[src/rtl/pixel_denormalizer_if.sv]
// Stream bundle for the denormalizer: fixed-point samples in, 8-bit pixels out.
interface pixel_denormalizer_if;
  logic        in_valid;
  logic        in_ready;
  logic [15:0] in_data;
  logic        out_valid;
  logic        out_ready;
  logic [7:0]  out_pixel;
  logic        out_last;

  // Producer of samples and consumer of pixels.
  modport master (
    output in_valid,
    output in_data,
    output out_ready,
    input  in_ready,
    input  out_valid,
    input  out_pixel,
    input  out_last
  );

  // The denormalizer itself.
  modport slave (
    input  in_valid,
    input  in_data,
    input  out_ready,
    output in_ready,
    output out_valid,
    output out_pixel,
    output out_last
  );
endinterface

[src/rtl/pixel_denormalizer.sv]
// Converts signed fixed-point CNN outputs back to 8-bit pixels: round, clamp to 0..255,
// tag the last pixel of each frame, and count saturated pixels. Two-stage elastic pipe.
module pixel_denormalizer #(
  parameter int unsigned FRAC_BITS    = 8,
  parameter int unsigned FRAME_PIXELS = 784
) (
  input  logic                 clk,
  input  logic                 rst,
  pixel_denormalizer_if.slave  bus,
  input  logic                 sat_clr,
  output logic [15:0]          sat_count
);

  localparam int unsigned Sh      = FRAC_BITS - 8;
  localparam logic [15:0] LastIdx = 16'(FRAME_PIXELS - 1);

  logic               in_ready_w;
  logic               in_beat;
  logic               out_beat;
  logic               s2_load;
  logic               idx_last;
  logic signed [16:0] rnd;

  logic [15:0]        idx_q, idx_d;
  logic               s1_valid_q, s1_valid_d;
  logic signed [16:0] s1_val_q, s1_val_d;
  logic               s1_last_q, s1_last_d;
  logic [7:0]         clamp_pix;
  logic               clamp_sat;
  logic               s2_valid_q, s2_valid_d;
  logic [7:0]         s2_pixel_q, s2_pixel_d;
  logic               s2_last_q, s2_last_d;
  logic               s2_sat_q, s2_sat_d;
  logic [15:0]        sat_count_q, sat_count_d;

  // S2 takes new data when empty or when its pixel leaves this cycle.
  assign s2_load    = !s2_valid_q || bus.out_ready;
  assign in_ready_w = !s1_valid_q || s2_load;
  assign in_beat    = bus.in_valid && in_ready_w;
  assign out_beat   = s2_valid_q && bus.out_ready;
  assign idx_last   = (idx_q == LastIdx);

  // Round half up by adding half an LSB before the arithmetic shift; 17 bits cannot overflow.
  if (Sh == 0) begin : g_no_round
    assign rnd = $signed({bus.in_data[15], bus.in_data});
  end else begin : g_round
    localparam logic signed [16:0] Bias = 17'sd1 <<< (Sh - 1);
    assign rnd = ($signed({bus.in_data[15], bus.in_data}) + Bias) >>> Sh;
  end

  // Stage 1 next state: capture rounded value and end-of-frame tag on an input beat.
  always_comb begin
    s1_valid_d = s1_valid_q;
    s1_val_d   = s1_val_q;
    s1_last_d  = s1_last_q;
    if (in_ready_w) begin
      s1_valid_d = bus.in_valid;
      if (bus.in_valid) begin
        s1_val_d  = rnd;
        s1_last_d = idx_last;
      end
    end
  end

  // Clamp the stage-1 value into pixel range and flag saturation.
  always_comb begin
    clamp_pix = s1_val_q[7:0];
    clamp_sat = 1'b0;
    if (s1_val_q[16]) begin
      clamp_pix = 8'h00;
      clamp_sat = 1'b1;
    end else if (|s1_val_q[15:8]) begin
      clamp_pix = 8'hFF;
      clamp_sat = 1'b1;
    end
  end

  // Stage 2 next state: take clamped pixel whenever it may load.
  always_comb begin
    s2_valid_d = s2_valid_q;
    s2_pixel_d = s2_pixel_q;
    s2_last_d  = s2_last_q;
    s2_sat_d   = s2_sat_q;
    if (s2_load) begin
      s2_valid_d = s1_valid_q;
      if (s1_valid_q) begin
        s2_pixel_d = clamp_pix;
        s2_last_d  = s1_last_q;
        s2_sat_d   = clamp_sat;
      end
    end
  end

  // Frame index and sticky saturation counter; clear beats a same-cycle increment.
  always_comb begin
    idx_d = idx_q;
    if (in_beat) begin
      idx_d = idx_last ? 16'h0000 : idx_q + 16'h0001;
    end
    sat_count_d = sat_count_q;
    if (sat_clr) begin
      sat_count_d = 16'h0000;
    end else if (out_beat && s2_sat_q && (sat_count_q != 16'hFFFF)) begin
      sat_count_d = sat_count_q + 16'h0001;
    end
  end

  // State registers; reset empties the pipe and restarts the frame.
  always_ff @(posedge clk or negedge rst) begin
    if (!rst) begin
      idx_q       <= '0;
      s1_valid_q  <= 1'b0;
      s1_val_q    <= '0;
      s1_last_q   <= 1'b0;
      s2_valid_q  <= 1'b0;
      s2_pixel_q  <= '0;
      s2_last_q   <= 1'b0;
      s2_sat_q    <= 1'b0;
      sat_count_q <= '0;
    end else begin
      idx_q       <= idx_d;
      s1_valid_q  <= s1_valid_d;
      s1_val_q    <= s1_val_d;
      s1_last_q   <= s1_last_d;
      s2_valid_q  <= s2_valid_d;
      s2_pixel_q  <= s2_pixel_d;
      s2_last_q   <= s2_last_d;
      s2_sat_q    <= s2_sat_d;
      sat_count_q <= sat_count_d;
    end
  end

  assign bus.in_ready  = in_ready_w;
  assign bus.out_valid = s2_valid_q;
  assign bus.out_pixel = s2_pixel_q;
  assign bus.out_last  = s2_valid_q && s2_last_q;
  assign sat_count     = sat_count_q;

endmodule

[src/flat_wrapper.sv]
// flat-port wrapper written by rule: the top's interface ports become plain ports
module pixel_denormalizer_flat 
#(
  parameter int unsigned FRAC_BITS    = 8,
  parameter int unsigned FRAME_PIXELS = 784
)
  (clk, rst, sat_clr, sat_count, bus_in_valid, bus_in_data, bus_out_ready, bus_in_ready, bus_out_valid, bus_out_pixel, bus_out_last);
  pixel_denormalizer_if bus_i ();
  input  logic clk;
  input  logic rst;
  input  logic sat_clr;
  output logic [15:0] sat_count;
  input wire logic [$bits(bus_i.in_valid)-1:0] bus_in_valid;
  input wire logic [$bits(bus_i.in_data)-1:0] bus_in_data;
  input wire logic [$bits(bus_i.out_ready)-1:0] bus_out_ready;
  output wire logic [$bits(bus_i.in_ready)-1:0] bus_in_ready;
  output wire logic [$bits(bus_i.out_valid)-1:0] bus_out_valid;
  output wire logic [$bits(bus_i.out_pixel)-1:0] bus_out_pixel;
  output wire logic [$bits(bus_i.out_last)-1:0] bus_out_last;
  assign bus_i.in_valid = bus_in_valid;
  assign bus_i.in_data = bus_in_data;
  assign bus_i.out_ready = bus_out_ready;
  assign bus_in_ready = bus_i.in_ready;
  assign bus_out_valid = bus_i.out_valid;
  assign bus_out_pixel = bus_i.out_pixel;
  assign bus_out_last = bus_i.out_last;
  pixel_denormalizer #(.FRAC_BITS(FRAC_BITS), .FRAME_PIXELS(FRAME_PIXELS)) u_core (.clk(clk), .rst(rst), .bus(bus_i), .sat_clr(sat_clr), .sat_count(sat_count));
endmodule
[config.mk]
export PLATFORM = asap7
export DESIGN_NAME = pixel_denormalizer_flat
export DESIGN_NICKNAME = d
export VERILOG_FILES = /design/src/rtl/pixel_denormalizer_if.sv /design/src/rtl/pixel_denormalizer.sv /design/src/flat_wrapper.sv
export SDC_FILE = /design/constraint.sdc
export NUM_CORES = 1
export LEC_CHECK = 0
export ABC_AREA = 1
export ABC_CLOCK_PERIOD_IN_PS = 380
export BUFFER_PORTS_ARGS = -buffer_cell BUFx2_ASAP7_75t_R
export CAP_MARGIN = 40
export CORE_AREA = 1 1 10.3 10.5
export CORNER = BC
export CTS_BUF_LIST = BUFx8_ASAP7_75t_R BUFx16f_ASAP7_75t_R
export CTS_CLUSTER_DIAMETER = 40
export DETAILED_ROUTE_END_ITERATION = 16
export DIE_AREA = 0 0 11.3 11.5
export PLACE_DENSITY = 0.87
export SYNTH_ARGS = -nofsm -noshare
export SYNTH_HDL_FRONTEND = slang
export SYNTH_SLANG_ARGS = --single-unit
[constraint.sdc]
# times in ps, capacitances in fF
create_clock -name clk -period 380 [get_ports clk]
set_input_delay 0 -clock clk [delete_from_list [all_inputs] [get_ports clk]]
set_output_delay 0 -clock clk [all_outputs]
set_load 1 [all_outputs]
[asap7_excerpts/config.mk]
# Excerpt of asap7/config.mk
# A value set with ?= is a default, which the design's own settings replace.
export DONT_USE_CELLS          = *x1p*_ASAP7* *xp*_ASAP7*
export DONT_USE_CELLS          += SDF* ICG*
export IO_PLACER_H             ?= M4
export IO_PLACER_V             ?= M5
export PLACE_DENSITY ?= 0.60
export MIN_ROUTING_LAYER       ?= M2
export MIN_CLK_ROUTING_LAYER   ?= M4
export MAX_ROUTING_LAYER       ?= M7
[asap7_excerpts/tech.lef]
# Excerpt of asap7/lef/asap7_tech_1x_201209.lef
LAYER M2
  TYPE ROUTING ;
  DIRECTION HORIZONTAL ;
  WIDTH 0.018 ;
  PITCH 0.045 0.036 ;
END M2
LAYER M3
  TYPE ROUTING ;
  DIRECTION VERTICAL ;
  PITCH 0.036 ;
  WIDTH 0.018 ;
END M3
LAYER M4
  TYPE ROUTING ;
  DIRECTION HORIZONTAL ;
  PITCH 0.048 ;
  WIDTH 0.024 ;
END M4
LAYER M5
  TYPE ROUTING ;
  DIRECTION VERTICAL ;
  PITCH 0.048 ;
  WIDTH 0.024 ;
END M5
LAYER M6
  TYPE ROUTING ;
  DIRECTION HORIZONTAL ;
  PITCH 0.064 ;
  WIDTH 0.032 ;
END M6
LAYER M7
  TYPE ROUTING ;
  DIRECTION VERTICAL ;
  PITCH 0.064 ;
  WIDTH 0.032 ;
  TYPE ROUTING ;
  DIRECTION VERTICAL ;
END M7
# Excerpt of asap7/lef/asap7sc7p5t_28_R_1x_220121a.lef
SITE asap7sc7p5t
  CLASS CORE ;
  SIZE 0.054 BY 0.270 ;
END asap7sc7p5t
[asap7_excerpts/setRC.tcl]
# Excerpt of asap7/setRC.tcl
# Resistance in kohm and capacitance in fF, per um of wire. Final timing uses extracted values instead.
set_layer_rc -layer M2 -resistance 4.62311E-02 -capacitance 1.84542E-01
set_layer_rc -layer M3 -resistance 3.63251E-02 -capacitance 1.53955E-01
set_layer_rc -layer M4 -resistance 2.03083E-02 -capacitance 1.89434E-01
set_layer_rc -layer M5 -resistance 1.93005E-02 -capacitance 1.71593E-01
set_layer_rc -layer M6 -resistance 1.18619E-02 -capacitance 1.76146E-01
set_layer_rc -layer M7 -resistance 1.25311E-02 -capacitance 1.47030E-01
set_wire_rc -signal -resistance 3.23151E-02 -capacitance 1.73323E-01
set_wire_rc -clock -resistance 5.13971E-02 -capacitance 1.44549E-01
[asap7_excerpts/cells.lib]
/* Parts of the Liberty data used for synthesis and timing (excerpt, values as in the source).
   Cells: for some kinds of gate, the type with the most instances after synthesis of run 1. It also
   covers part of the worst setup path after synthesis of run 1. Some of that path's arcs have their
   delay table, in full. Units and nominal conditions, the same in each file, are given once. Other
   cells, attributes and tables are omitted. */
/* asap7/lib/NLDM/asap7sc7p5t_SIMPLE_RVT_FF_nldm_211120.lib.gz */
library (asap7sc7p5t_SIMPLE_RVT_FF_nldm_250407) {
  delay_model : table_lookup;
  capacitive_load_unit (1,ff);
  leakage_power_unit : "1pW";
  time_unit : "1ps";
  voltage_unit : "1V";
  nom_temperature : 0;
  nom_voltage : 0.77;
  operating_conditions (FF_0.77_0) {
    process : 1;
    temperature : 0;
    voltage : 0.77;
  }
  lu_table_template (delay_template_7x7) {
    variable_1 : input_net_transition;
    variable_2 : total_output_net_capacitance;
  }
  cell (NAND2x1_ASAP7_75t_R) {
    area : 0.08748;
    cell_leakage_power : 73.0228;
    leakage_power () {
      value : 73.0228;
    }
    pin (Y) {
      direction : output;
      function : "(!A) + (!B)";
      max_capacitance : 46.08;
    }
    pin (A) {
      direction : input;
      capacitance : 1.07898;
    }
    pin (B) {
      direction : input;
      capacitance : 1.08055;
    }
  }
  cell (NAND2x2_ASAP7_75t_R) {
    area : 0.1458;
    pin (Y) {
      direction : output;
      function : "(!A) + (!B)";
      max_capacitance : 92.16;
      timing () {
        related_pin : "B";
        timing_sense : negative_unate;
        timing_type : combinational;
        cell_fall (delay_template_7x7) {
          index_1 ("5, 10, 20, 40, 80, 160, 320");
          index_2 ("1.44, 2.88, 5.76, 11.52, 23.04, 46.08, 92.16");
          values ( \
            "5.19586, 6.74077, 9.7204, 15.5943, 27.2733, 50.5912, 97.2108", \
            "6.33679, 8.18775, 11.2237, 17.1119, 28.8092, 52.1383, 98.758", \
            "7.66387, 10.1078, 13.9841, 20.1783, 31.9038, 55.2383, 101.869", \
            "9.16517, 12.4305, 17.5801, 25.558, 38.0818, 61.4642, 108.167", \
            "10.6479, 14.888, 21.7986, 32.4248, 48.6971, 73.8867, 120.57", \
            "11.4928, 17.1735, 26.2761, 40.5253, 62.1803, 94.8745, 145.462", \
            "10.3385, 17.9382, 30.049, 48.7805, 77.8976, 121.511, 187.362" \
          );
        }
      }
    }
    pin (A) {
      direction : input;
      capacitance : 2.09909;
    }
    pin (B) {
      direction : input;
      capacitance : 2.22176;
    }
  }
  cell (NOR2x1_ASAP7_75t_R) {
    area : 0.08748;
    cell_leakage_power : 45.8729;
    leakage_power () {
      value : 45.8729;
    }
    pin (Y) {
      direction : output;
      function : "(!A * !B)";
      max_capacitance : 46.08;
    }
    pin (A) {
      direction : input;
      capacitance : 1.08944;
    }
    pin (B) {
      direction : input;
      capacitance : 1.10419;
    }
  }
}
/* asap7/lib/NLDM/asap7sc7p5t_SEQ_RVT_FF_nldm_220123.lib */
library (asap7sc7p5t_SEQ_RVT_FF_nldm_220123) {
  lu_table_template (delay_template_7x7) {
    variable_1 : input_net_transition;
    variable_2 : total_output_net_capacitance;
  }
  cell (DFFASRHQNx1_ASAP7_75t_R) {
    area : 0.37908;
    leakage_power () {
      value : 190.671;
    }
    pin (QN) {
      direction : output;
      function : "IQN";
      max_capacitance : 46.08;
      timing () {
        related_pin : "CLK";
        timing_sense : non_unate;
        timing_type : rising_edge;
        cell_rise (delay_template_7x7) {
          index_1 ("5, 10, 20, 40, 80, 160, 320");
          index_2 ("0.72, 1.44, 2.88, 5.76, 11.52, 23.04, 46.08");
          values ( \
            "36.9439, 40.4758, 46.3054, 55.9834, 72.4464, 103.23, 163.707", \
            "38.459, 42.001, 47.8334, 57.5094, 74.0094, 104.727, 165.441", \
            "41.1668, 44.7092, 50.5411, 60.2201, 76.7139, 107.432, 168.159", \
            "45.1073, 48.6359, 54.4694, 64.1477, 80.6348, 111.372, 172.001", \
            "50.24, 53.786, 59.6159, 69.2883, 85.7843, 116.456, 177.253", \
            "56.9003, 60.432, 66.263, 75.9417, 92.3965, 123.158, 183.723", \
            "64.9872, 68.507, 74.3301, 83.9773, 100.474, 131.281, 191.669" \
          );
        }
      }
    }
    pin (CLK) {
      direction : input;
      capacitance : 0.503152;
    }
    pin (D) {
      direction : input;
      capacitance : 0.623429;
    }
    pin (RESETN) {
      direction : input;
      capacitance : 0.802909;
    }
    pin (SETN) {
      direction : input;
      capacitance : 1.16446;
    }
    ff (IQN,IQNN) {
      clear : "!SETN";
      clocked_on : "CLK";
      next_state : "!D";
      preset : "!RESETN";
    }
  }
}
# == Yosys cells after proc, flatten, opt, wreduce, memory -nomap -nowiden ==
# Cells that the tools add are included.
# word_totals
reg_bits,61
latchBits,0
ramBits,0
mem_bits_ro,0
inputBits,21
output_inout_bits,27
wordCells,33
mem_count,0
# op_classes
n_addsub,2
multipliers,0
div_mod_pow,0
magnitude_cmp,0
eq_ne,2
shift,0
n_mux,7
n_bitwise,0
n_reduce_logical,13
# op_table
operator,n
$mux W16,3
$add A16 B1 Y16 const B,2
$eq A16 B10 Y1 const B,1
$mux W8,2
$ne A16 B16 Y1 const B,1
$reduce_or A8 Y1,1
$logic_and A1 B1 Y1,5
$reduce_and A2 Y1,2
$logic_not A1 Y1,2
$logic_or A1 B1 Y1,2
$mux W1,2
$reduce_bool A2 Y1,1

# == Logic depth before layout (Yosys ltp) ==
# Gate-level depths: netlist of run 1.
# logic_depth
word_depth,5
ltp_mapped,8
ltp_nobuf,8

# == Least setup slack after synthesis of run 1 ==
# Ideal clock, no wire load.
# synth_timing
path_kind,reg2reg
startpoint,register u_core.s2_valid_q (netlist: u_core.bus.out_valid)
endpoint,register u_core.idx_q[13]
setup_time_ps,15.5
arrival_ps,173.1
slack_ps,191.4
path_stages_with_launch,8
synth_period_minus_slack_ps,188.6
path_cell_list,DFFASRHQNx1 -> NOR2x2 -> AOI21x1 -> NAND2x2 -> INVx3 -> NAND2x2 -> NOR2x1 -> XNOR2x1
# synth_via
elab_chain_cells,4
# synth_lines
element,line_no,source
start: declaration,pixel_denormalizer.sv:30,"logic s2_valid_q, s2_valid_d;"
start signal: assignment,pixel_denormalizer.sv:125,s2_valid_q <= s2_valid_d;
$logic_not A1 Y1,pixel_denormalizer.sv:37,assign s2_load = !s2_valid_q || bus.out_ready;
$logic_or A1 B1 Y1,pixel_denormalizer.sv:37,
$logic_or A1 B1 Y1,pixel_denormalizer.sv:38,assign in_ready_w = !s1_valid_q || s2_load;
$logic_and A1 B1 Y1,pixel_denormalizer.sv:39,assign in_beat = bus.in_valid && in_ready_w;
end signal: assignment,pixel_denormalizer.sv:121,idx_q <= idx_d;
end: declaration,pixel_denormalizer.sv:24,"logic [15:0] idx_q, idx_d;"
# Every way passes these cells.
# A chain may end at the register's enable or synchronous reset.

# == Worst setup path in the final report of run 1 ==
# layout_timing
startpoint,register u_core.s2_valid_q (netlist: u_core.bus.out_valid)
endpoint,register u_core.idx_q[6]
# The elaborated chain is that of the path after synthesis.

# == The excerpt's cells in the synthesized netlist of run 1 ==
# synth_cell_usage
cell_type,n,total_area_um2
NOR2x1,63,5.511
DFFASRHQNx1,61,23.124
NAND2x1,53,4.636
NAND2x2,4,0.583
types not in the excerpt (21),185,16.825
all cells,366,50.680

# == Slew, load and delay along the worst setup path after synthesis of run 1 ==
# Ideal clock, no wire load.
# synth_path_start
path_kind,reg2reg
launch_clk_at_ps,0.0
# synth_path_arcs
cell_type,pins,edges,input_slew_ps,load_fF,arc_delay_ps,out_arrival_ps
DFFASRHQNx1,CLK to QN,rise to rise,0.0,5.01,52.0,52.0
NOR2x2,A to Y,rise to fall,39.6,3.27,17.4,69.4
AOI21x1,A2 to Y,fall to rise,19.5,10.35,35.7,105.1
NAND2x2,B to Y,rise to fall,64.4,3.04,14.3,119.3
INVx3,A to Y,fall to rise,20.2,6.11,13.4,132.7
NAND2x2,B to Y,rise to fall,16.8,5.26,12.5,145.2
NOR2x1,B to Y,fall to rise,16.9,1.68,11.9,157.1
XNOR2x1,B to Y,rise to rise,15.6,0.62,16.0,173.1
# synth_capture
arrival_ps,173.1
required_time_ps,364.5
slack_ps,191.4

==> impl_metrics.tcl, run 1 <==
set metrics [dict create \
    wl_m3_um 520 \
    worst_pin_slew_ps 94.2 \
    ff2ff_setup_slack_ps 156 \
    ff_latch_area_sq_um 23.1 \
    cts_made_buffers 9 \
    hp-class "input pin to asynchronous set/reset pin" \
    utilization_pct 77.5 \
    drc 0 \
    final-setup-viol-count 0 \
    drv_cap 0 \
    synth_seq_cells 61 \
    grt_use_total_pct 9.72 \
    switching_share_pct 35.3 \
    portBuffers 47 \
    p_leak_nw 31.4 \
    worstRegToRegCells 6 \
    min_period_ps 224 \
    cts-resized-gates 0 \
    syn_inst 366 \
    start_util_pct 59.8 \
    multi_input_comb_area_sq_um 24.4 \
    cts.sinks 61 \
    synth_xor_area_share_pct 4.17 \
    core_sq_um 84.8 \
    synth_cell_types 25 \
    maxSlewViolCount 0 \
    drt-initial-drc-count 113 \
    yosysSeqAreaShare_pct 45.6 \
    powerDensity_nw_per_um2 10900 \
    p_int_mw 0.462 \
    syn_to_final_growth_pct 29.7 \
    m4_length_um 86 \
    gp_congestion 0.570 \
    clockPowerShare_pct 32.7 \
    routedWlPerCell_um 1.53 \
    clkTransAtPathRegs_ps 12 \
    grt_overflow_total 0 \
    start_kind "register" \
    wl_m2_um 296 \
    tns_ps 0 \
    ant_nets 0 \
    period_share_pct 59.0 \
    worstSetupStartpoint "u_core.bus.out_valid" \
    cts_max_level 3 \
    dieArea_sq_um 130 \
    die_w_um 11.3 \
    synth_comb_area_leader "simple AND/OR/NAND/NOR gates" \
    cts_tree "done" \
    maxSlewHeadroom_pct 70.6 \
    power_switching_mw 0.252 \
    dpl_cell_area_sq_um 58.7 \
    cp_max_fo 36 \
    fin_nets 562 \
    routed.top_layer "M5" \
    post-place-ws_ps 157 \
    io_pins 48 \
    rr_startpoint "u_core.bus.out_valid" \
    rows 34 \
    seqPwrFrac_pct 39.0 \
    vias 3645 \
    grt_max_degree 41 \
    power_mw 0.713 \
    ys_warn_count 1 \
    drtPass1Iterations 4 \
    r2r-end "u_core.idx_q[6]" \
    fin_skew_ps 3.06 \
    synth_compound_area_share_pct 16.1 \
    syn_area_sq_um 50.7 \
    cp.arrival_ps 250 \
    wl_um 940 \
    fmax_mhz 4460 \
    viasPerCell 5.94 \
    grt_pass1_wl_um 1660 \
    final_common_cell "BUFx2" \
    stdcell_area_sq_um 65.7 \
    final_cell_mix "BUFx2, NOR2x1, DFFASRHQNx1, TIEHIx1, NAND2x1" \
    nFillCells 381 \
    die_h_um 11.5 \
    clock_latency_ps 40 \
    synth-simple-area-share_pct 27.8 \
    rsz0062_at_grt "false" \
    hold_viol 0 \
    power_frac_comb_pct 28.3 \
    antennaDiodeCount 0 \
    finalWorstSetupSlack_ps 156 \
    peakVddDrop_mv 3.82 \
    cp-end-kind "register" \
    worstSetupPathType "register to register" \
    postCtsSetupRepairBufs 0 \
    crit_end "u_core.idx_q[6]" \
    dpl.hpwl_um 661 \
    fin_hold_ws_ps 2.66 \
    cts-root-buf "BUFx8" \
    drive_above_1_share_pct 30.2 \
    syn_area_per_cell_sq_um 0.138 \
    required_ps 406 \
    status "complete, no violations" \
    synth_adder_area_share_pct 0 \
    final_cells 614 \
    dp_cells 536 \
    ctsHoldBuffers 62 \
    grt_pass1_vias 3725 \
    ctsLongestPathBuffers 2 \
]
-- registers in the layout, indices dropped and copies added (netlist names), 8 cells and up --
name and count:
u_core.idx_q 16, u_core.s1_val_q 16, u_core.sat_count 16, u_core.bus.out_pixel 8
-- final cells by class --
| class | count | share of cell area (%) |
|---|---|---|
| multi-input cells | 241 | 37.1 |
| flip-flops and latches | 61 | 35.2 |
| repair buffers | 113 | 13.2 |
| tie cells | 61 | 4.06 |
| inverters | 54 | 3.73 |
| well taps | 68 | 3.02 |
| clock buffers | 10 | 2.66 |
| clock inverters | 6 | 1.13 |
-- worst max-delay path, stage by stage (launching register included) --
cell and delay, ps:
DFFASRHQNx1 59, NOR2x2 19, AOI21x1 19, BUFx3 44
NAND2x1 27, NOR2x1 18, OA21x2 20
-- cells by family after synthesis --
logic type,count (synthesis)
AND/OR/NAND/NOR,151
buffers and inverters,63
AO/OA/AOI/OAI,77
XOR/XNOR,13
other,1
flip-flops,61
-- synthesized netlist by cell type --
cell         instances  area [sq um]
OAI21x1             35          4.08
OR4x1                1         0.102
NAND2x1             53          4.64
NOR2x2               5         0.729
NAND3x1              2         0.321
INVx2                2         0.117
BUFx3                3         0.262
NOR3x1               2         0.321
XOR2x2               7          1.12
TIEHIx1              1        0.0437
OR3x1                4         0.350
NAND2x2              4         0.583
BUFx2                6         0.437
INVx3                2         0.146
AND3x1               6         0.525
XNOR2x2              4         0.642
AOI21x1             12          1.40
NOR2x1              63          5.51
AND4x1               3         0.306
OA21x2               4         0.408
AND2x2               8         0.700
AO21x1              26          2.27
XNOR2x1              2         0.350
DFFASRHQNx1         61          23.1
INVx1               50          2.19
-- power by group through the flow --
stage          sequential (mW)  combinational, mW  clock [mW]
3_5_place_dp             0.282              0.179           0
5_1_grt                  0.281              0.211       0.243
3_3_place_gp             0.281              0.173           0
4_1_cts                  0.278              0.199       0.235
6_report                 0.278              0.202       0.234
2_1_floorplan            0.277              0.147           0
-- how the worst min path moves through the flow --
| stage | depth (start not counted) | slack [ps] | endpoint |
|---|---|---|---|
| 2_1_floorplan | 0 | -17 | u_core.bus.out_pixel[0] |
| 3_3_place_gp | 2 | 12 | u_core.bus.out_valid |
| 3_5_place_dp | 2 | 13 | u_core.bus.out_valid |
| 4_1_cts | 5 | 4 | u_core.idx_q[11] |
| 5_1_grt | 4 | 3 | u_core.sat_count[7] |
| 6_report | 5 | 3 | u_core.idx_q[11] |
-- routing by layer --
layer / vias up / global-route usage, %
M7: - / 0
M6: 0 / 0
M5: 0 / 3.01
M4: 38 / 2.65
M3: 199 / 21.7
M2: 1986 / 20.0
M1: 1422 / -
Power figures use the tool's default switching activity.
==> run 2, diff against run 1 <==
Settings changed: ABC_AREA 1 to 0, ABC_CLOCK_PERIOD_IN_PS 380 to 210, CORE_AREA 1 1 10.3 10.5 to 1 1 9.9 10.1, DIE_AREA 0 0 11.3 11.5 to 0 0 10.9 11.1, PLACE_DENSITY 0.87 to 0.85.
Clock period 380 ps to 210 ps, I/O delays scaled along.
==> impl_metrics.tcl, run 2 <==
set metrics [dict create \
    synth_commonest_cells "DFFASRHQNx1, INVx1, OA21x2" \
    drive_above_1_share_pct 44.7 \
    required_ps 235 \
    cp_slowest_stage_delay_ps 44 \
    final_common_cell "BUFx2" \
    io_pins 48 \
    slowest_stage "DFFASRHQNx1" \
    die_h_um 11.1 \
    rows 33 \
    drv_cap 0 \
    tns_ps 0 \
    routedWlPerCell_um 1.70 \
    maxSlewHeadroom_pct 62.9 \
    synth_cell_types 34 \
    synth_seq_cells 61 \
    status "complete, no violations" \
    peakVddDrop_mv 6.95 \
    power_mw 1.33 \
    synth_area_leader_cell "DFFASRHQNx1" \
    p_leak_nw 31.3 \
    ctsHoldBuffers 55 \
    syn_area_sq_um 44.5 \
    wl_um 932 \
    fin_skew_ps 2.62 \
    min_period_ps 205 \
    synth_top_area_share_pct 52.0 \
    clock_latency_ps 40 \
    multi_input_comb_area_sq_um 18.4 \
    worstSetupPathType "register to register" \
    ys_warn_count 1 \
    grt_pass1_vias 3267 \
    rsz0062_at_grt "false" \
    grt_use_total_pct 9.96 \
    ant_nets 0 \
    synth.most_common_cell "DFFASRHQNx1" \
    vias 3328 \
    fin_hold_ws_ps 4.43 \
    path_cells "OR4x1, OR4x1, BUFx3, OA211x2, XNOR2x2, AND2x2" \
    core_sq_um 78.9 \
    syn_to_final_growth_pct 34.6 \
    fmax_mhz 4880 \
    syn_area_per_cell_sq_um 0.153 \
    syn_inst 290 \
    cp_max_fo 7 \
    cts_tree "done" \
    stdcell_area_sq_um 59.9 \
    critPathBufInv 1 \
    synth_ff_type "DFFASRHQNx1" \
    final_cell_mix "BUFx2, DFFASRHQNx1, TIEHIx1, INVx1, OA21x2" \
    hold_viol 0 \
    yosys-top-cells-area "DFFASRHQNx1, OA21x2, NOR2x1" \
    postCtsSetupRepairBufs 0 \
    die_w_um 10.9 \
    crit_cells 6 \
    drtPass1Iterations 4 \
    drt-initial-drc-count 90 \
    dieArea_sq_um 121 \
    cp-end-kind "register" \
    nFillCells 359 \
    cp.arrival_ps 230 \
    crit_top_cell "OR4x1" \
    hold_depth 4 \
    cts_max_level 3 \
    drc 0 \
    clkTransAtPathRegs_ps 12 \
    worstRegToRegCells 6 \
    final-setup-viol-count 0 \
    grt_max_degree 37 \
    powerDensity_nw_per_um2 22200 \
    cts_made_buffers 9 \
    gp_congestion 0.566 \
    grt_pass1_wl_um 1540 \
    async_flop_share_pct 100 \
    cts-root-buf "BUFx8" \
    portBuffers 47 \
    viasPerCell 6.08 \
    maxSlewViolCount 0 \
    crit_family "simple AND/OR/NAND/NOR gates" \
    hp-class "input pin to register" \
    worst_pin_slew_ps 119 \
    grt_overflow_total 0 \
    dpl_cell_area_sq_um 53.6 \
    fin_nets 497 \
    ctsLongestPathBuffers 2 \
    cts-resized-gates 0 \
    start_util_pct 56.4 \
    start_kind "register" \
    antennaDiodeCount 0 \
    period_share_pct 97.6 \
    utilization_pct 75.9 \
    ff_latch_area_sq_um 23.1 \
    dpl.hpwl_um 581 \
    yosysSeqAreaShare_pct 52.0 \
    cts.sinks 61 \
]
## run 2: cell types whose count changed in the layout (fill, tap and decap cells not counted), moves of 9 or more
cell	change
INVx1	-9
NOR2x1	-40
OAI21x1	-25
BUFx3	+23
OA21x2	+22
NAND2x1	-37
## run 2: worst paths after layout
check	start	endpoint	slack, ps
setup / recovery	u_core.sat_count[7]	u_core.sat_count[3]	5
hold / removal	bus_out_ready	u_core.s1_valid_q	4
setup reg to reg	u_core.sat_count[7]	u_core.sat_count[3]	5
hold reg to reg	u_core.sat_count[13]	u_core.sat_count[13]	45
max in group asynchronous	rst	u_core.sat_count[13]	151
min in group asynchronous	rst	u_core.bus.out_pixel[2]	8
## run 2: routing by layer
metal,vias to the layer above,track usage (%),wire length (um)
M1,1255,-,-
M2,1770,20.6,298
M3,253,22.4,510
M4,50,2.04,90
M5,0,3.23,32
M6,0,0,0
M7,-,0,0
## run 2: final cells by class
class	count	area share, %
flip-flops and latches	61	38.6
multi-input cells	175	30.7
repair buffers	127	16.2
tie cells	61	4.45
clock buffers	11	3.21
well taps	66	3.21
inverters	41	2.99
clock inverters	5	0.657
## run 2: logic make-up after synthesis
family	Yosys count	synth area share [%]
and+or+nand+nor	95	20.5
xor gates and xnor gates	15	5.44
other	1	0.0983
DFF	61	52.0
buffers and inverters	53	6.59
AOI/OAI and AO/OA	65	15.4
## run 2: report_power, final
part	internal, mW	leakage (nW)	switching (mW)	total, mW
logic	0.201	22.3	0.171	0.372
registers	0.465	7.03	0.0665	0.531
clock network	0.248	1.95	0.179	0.427
total	0.914	31.3	0.416	1.33
## run 2: per-stage QoR
step                std cells  worst slack (ps)
global placement          476              10.4
detailed placement        476              8.60
floorplan                 350            -0.670
CTS                       547              6.20
finish                    547              4.99
global route              547             0.863
## run 2: tightest hold or removal path, stage by stage
cell,delay (ps)
BUFx2,10
BUFx2,17
OR3x1,20
NAND2x1,7
==> run 3, diff against run 2 <==
Settings changed: CORE_AREA 1 1 9.9 10.1 to 1 1 12.4 12.6, DIE_AREA 0 0 10.9 11.1 to 0 0 13.4 13.6, PLACE_DENSITY 0.85 to 0.59.
==> impl_metrics.tcl, run 3 (synthesis results as in run 2) <==
set metrics [dict create \
    final-setup-viol-count 0 \
    peakVddDrop_mv 6.38 \
    period_share_pct 97.4 \
    required_ps 237 \
    wl_m3_um 412 \
    viasPerCell 5.62 \
    drive_above_1_share_pct 45.2 \
    final_common_cell "BUFx2" \
    cp-end-kind "register" \
    syn_to_final_growth_pct 36.4 \
    die_w_um 13.4 \
    portBuffers 47 \
    maxSlewViolCount 0 \
    clkTransAtPathRegs_ps 12 \
    gp_congestion 0.510 \
    nFillCells 694 \
    ctsLongestPathBuffers 2 \
    cts_made_buffers 9 \
    start_kind "register" \
    clock_latency_ps 41 \
    status "complete, no violations" \
    worst_pin_slew_ps 76.5 \
    hold_depth 5 \
    fmax_mhz 4890 \
    io_pins 48 \
    maxSlewHeadroom_pct 76.1 \
    dieArea_sq_um 182 \
    cts-root-buf "BUFx8" \
    grt_use_total_pct 6.10 \
    final_cell_mix "BUFx2, DFFASRHQNx1, TIEHIx1, INVx1, BUFx3" \
    cp_max_fo 7 \
    post-place-ws_ps 2.07 \
    grt_overflow_total 0 \
    cp.arrival_ps 232 \
    routedWlPerCell_um 1.49 \
    die_h_um 13.6 \
    hold_viol 0 \
    worstRegToRegCells 6 \
    wl_m2_um 331 \
    vias 3197 \
    power_mw 1.31 \
    grt_pass1_wl_um 1400 \
    p_leak_nw 31.6 \
    antennaDiodeCount 0 \
    wl_um 847 \
    drtPass1Iterations 3 \
    rows 42 \
    drt-initial-drc-count 82 \
    dpl.hpwl_um 598 \
    worstSetupStartpoint "u_core.sat_count[4]" \
    ant_nets 0 \
    worstSetupPathType "register to register" \
    drv_cap 0 \
    min_period_ps 205 \
    grt_max_degree 39 \
    core_sq_um 129 \
    grt_pass1_vias 3054 \
    cts_tree "done" \
    cts.sinks 61 \
    fin_nets 501 \
    drc 0 \
    fin_skew_ps 2.87 \
    powerDensity_nw_per_um2 21500 \
    hp-class "input pin to register" \
    min_from "bus_in_data[11]" \
    m4_length_um 69 \
    cts_max_level 3 \
    rsz0062_at_grt "false" \
    start_util_pct 34.6 \
    finalWorstSetupSlack_ps 5.44 \
    rr_startpoint "u_core.sat_count[4]" \
]
run 3: cell type report:
class / count / area [sq um] / share of cell area [%]
inverters: 41 / 1.79 / 2.96
tie cells: 61 / 2.67 / 4.40
multi-input cells: 175 / 18.4 / 30.3
well taps: 84 / 2.45 / 4.04
flip-flops and latches: 61 / 23.1 / 38.1
clock buffers: 10 / 1.75 / 2.88
clock inverters: 6 / 0.467 / 0.769
repair buffers: 131 / 10.0 / 16.5
run 3: path summary, 6_finish.rpt:
path	to	slack, ps
max in group asynchronous	u_core.s2_last_q	170
worst min-delay path	u_core.s1_val_q[11]	7
worst min register to register	u_core.s1_val_q[5]	48
worst max register to register	u_core.sat_count[3]	5
worst max-delay path	u_core.sat_count[3]	5
min in group asynchronous	u_core.sat_count[9]	10
run 3: what timing repair did:
item	CTS	global route
setup buffers	0	0
resized for setup	0	1
setup endpoints to repair	0	5
hold endpoints to repair	46	2
hold buffers	55	1
run 3: report_power, final:
| part | internal [mW] | total (mW) | switching [mW] |
|---|---|---|---|
| logic | 0.206 | 0.368 | 0.162 |
| registers | 0.465 | 0.526 | 0.0616 |
| clock network | 0.229 | 0.412 | 0.182 |
| total | 0.901 | 1.31 | 0.406 |
run 3: layer usage:
layer | share of wire, % | global-route usage [%] | vias up
M5 | 3.9 | 2.17 | 0
M4 | 8.1 | 2.44 | 39
M6 | 0 | 0 | 0
M2 | 39 | 13.6 | 1752
M3 | 49 | 11.8 | 143
M7 | 0 | 0 | -
M1 | - | - | 1263
run 3: critical path: stages (launching register included):
cell and delay [ps]:
DFFASRHQNx1 43, OR3x1 25, OR4x2 42, BUFx3 21, OA211x2 25, XNOR2x2 21
AND2x2 14
run 3: through the flow:
stage / cell area (sq um) / setup TNS (ps) / utilization (%) / std cells / hold slack [ps]
floorplan: 47.1 / -0.670 / - / 350 / -16.9
global placement: 54.4 / 0 / 42.3 / 497 / 12.9
detailed placement: 54.4 / 0 / 42.3 / 497 / 13.8
CTS: 60.6 / 0 / 47.1 / 568 / 2.94
global route: 60.7 / 0 / 47.2 / 569 / 6.24
finish: 60.7 / 0 / 47.2 / 569 / 7.32
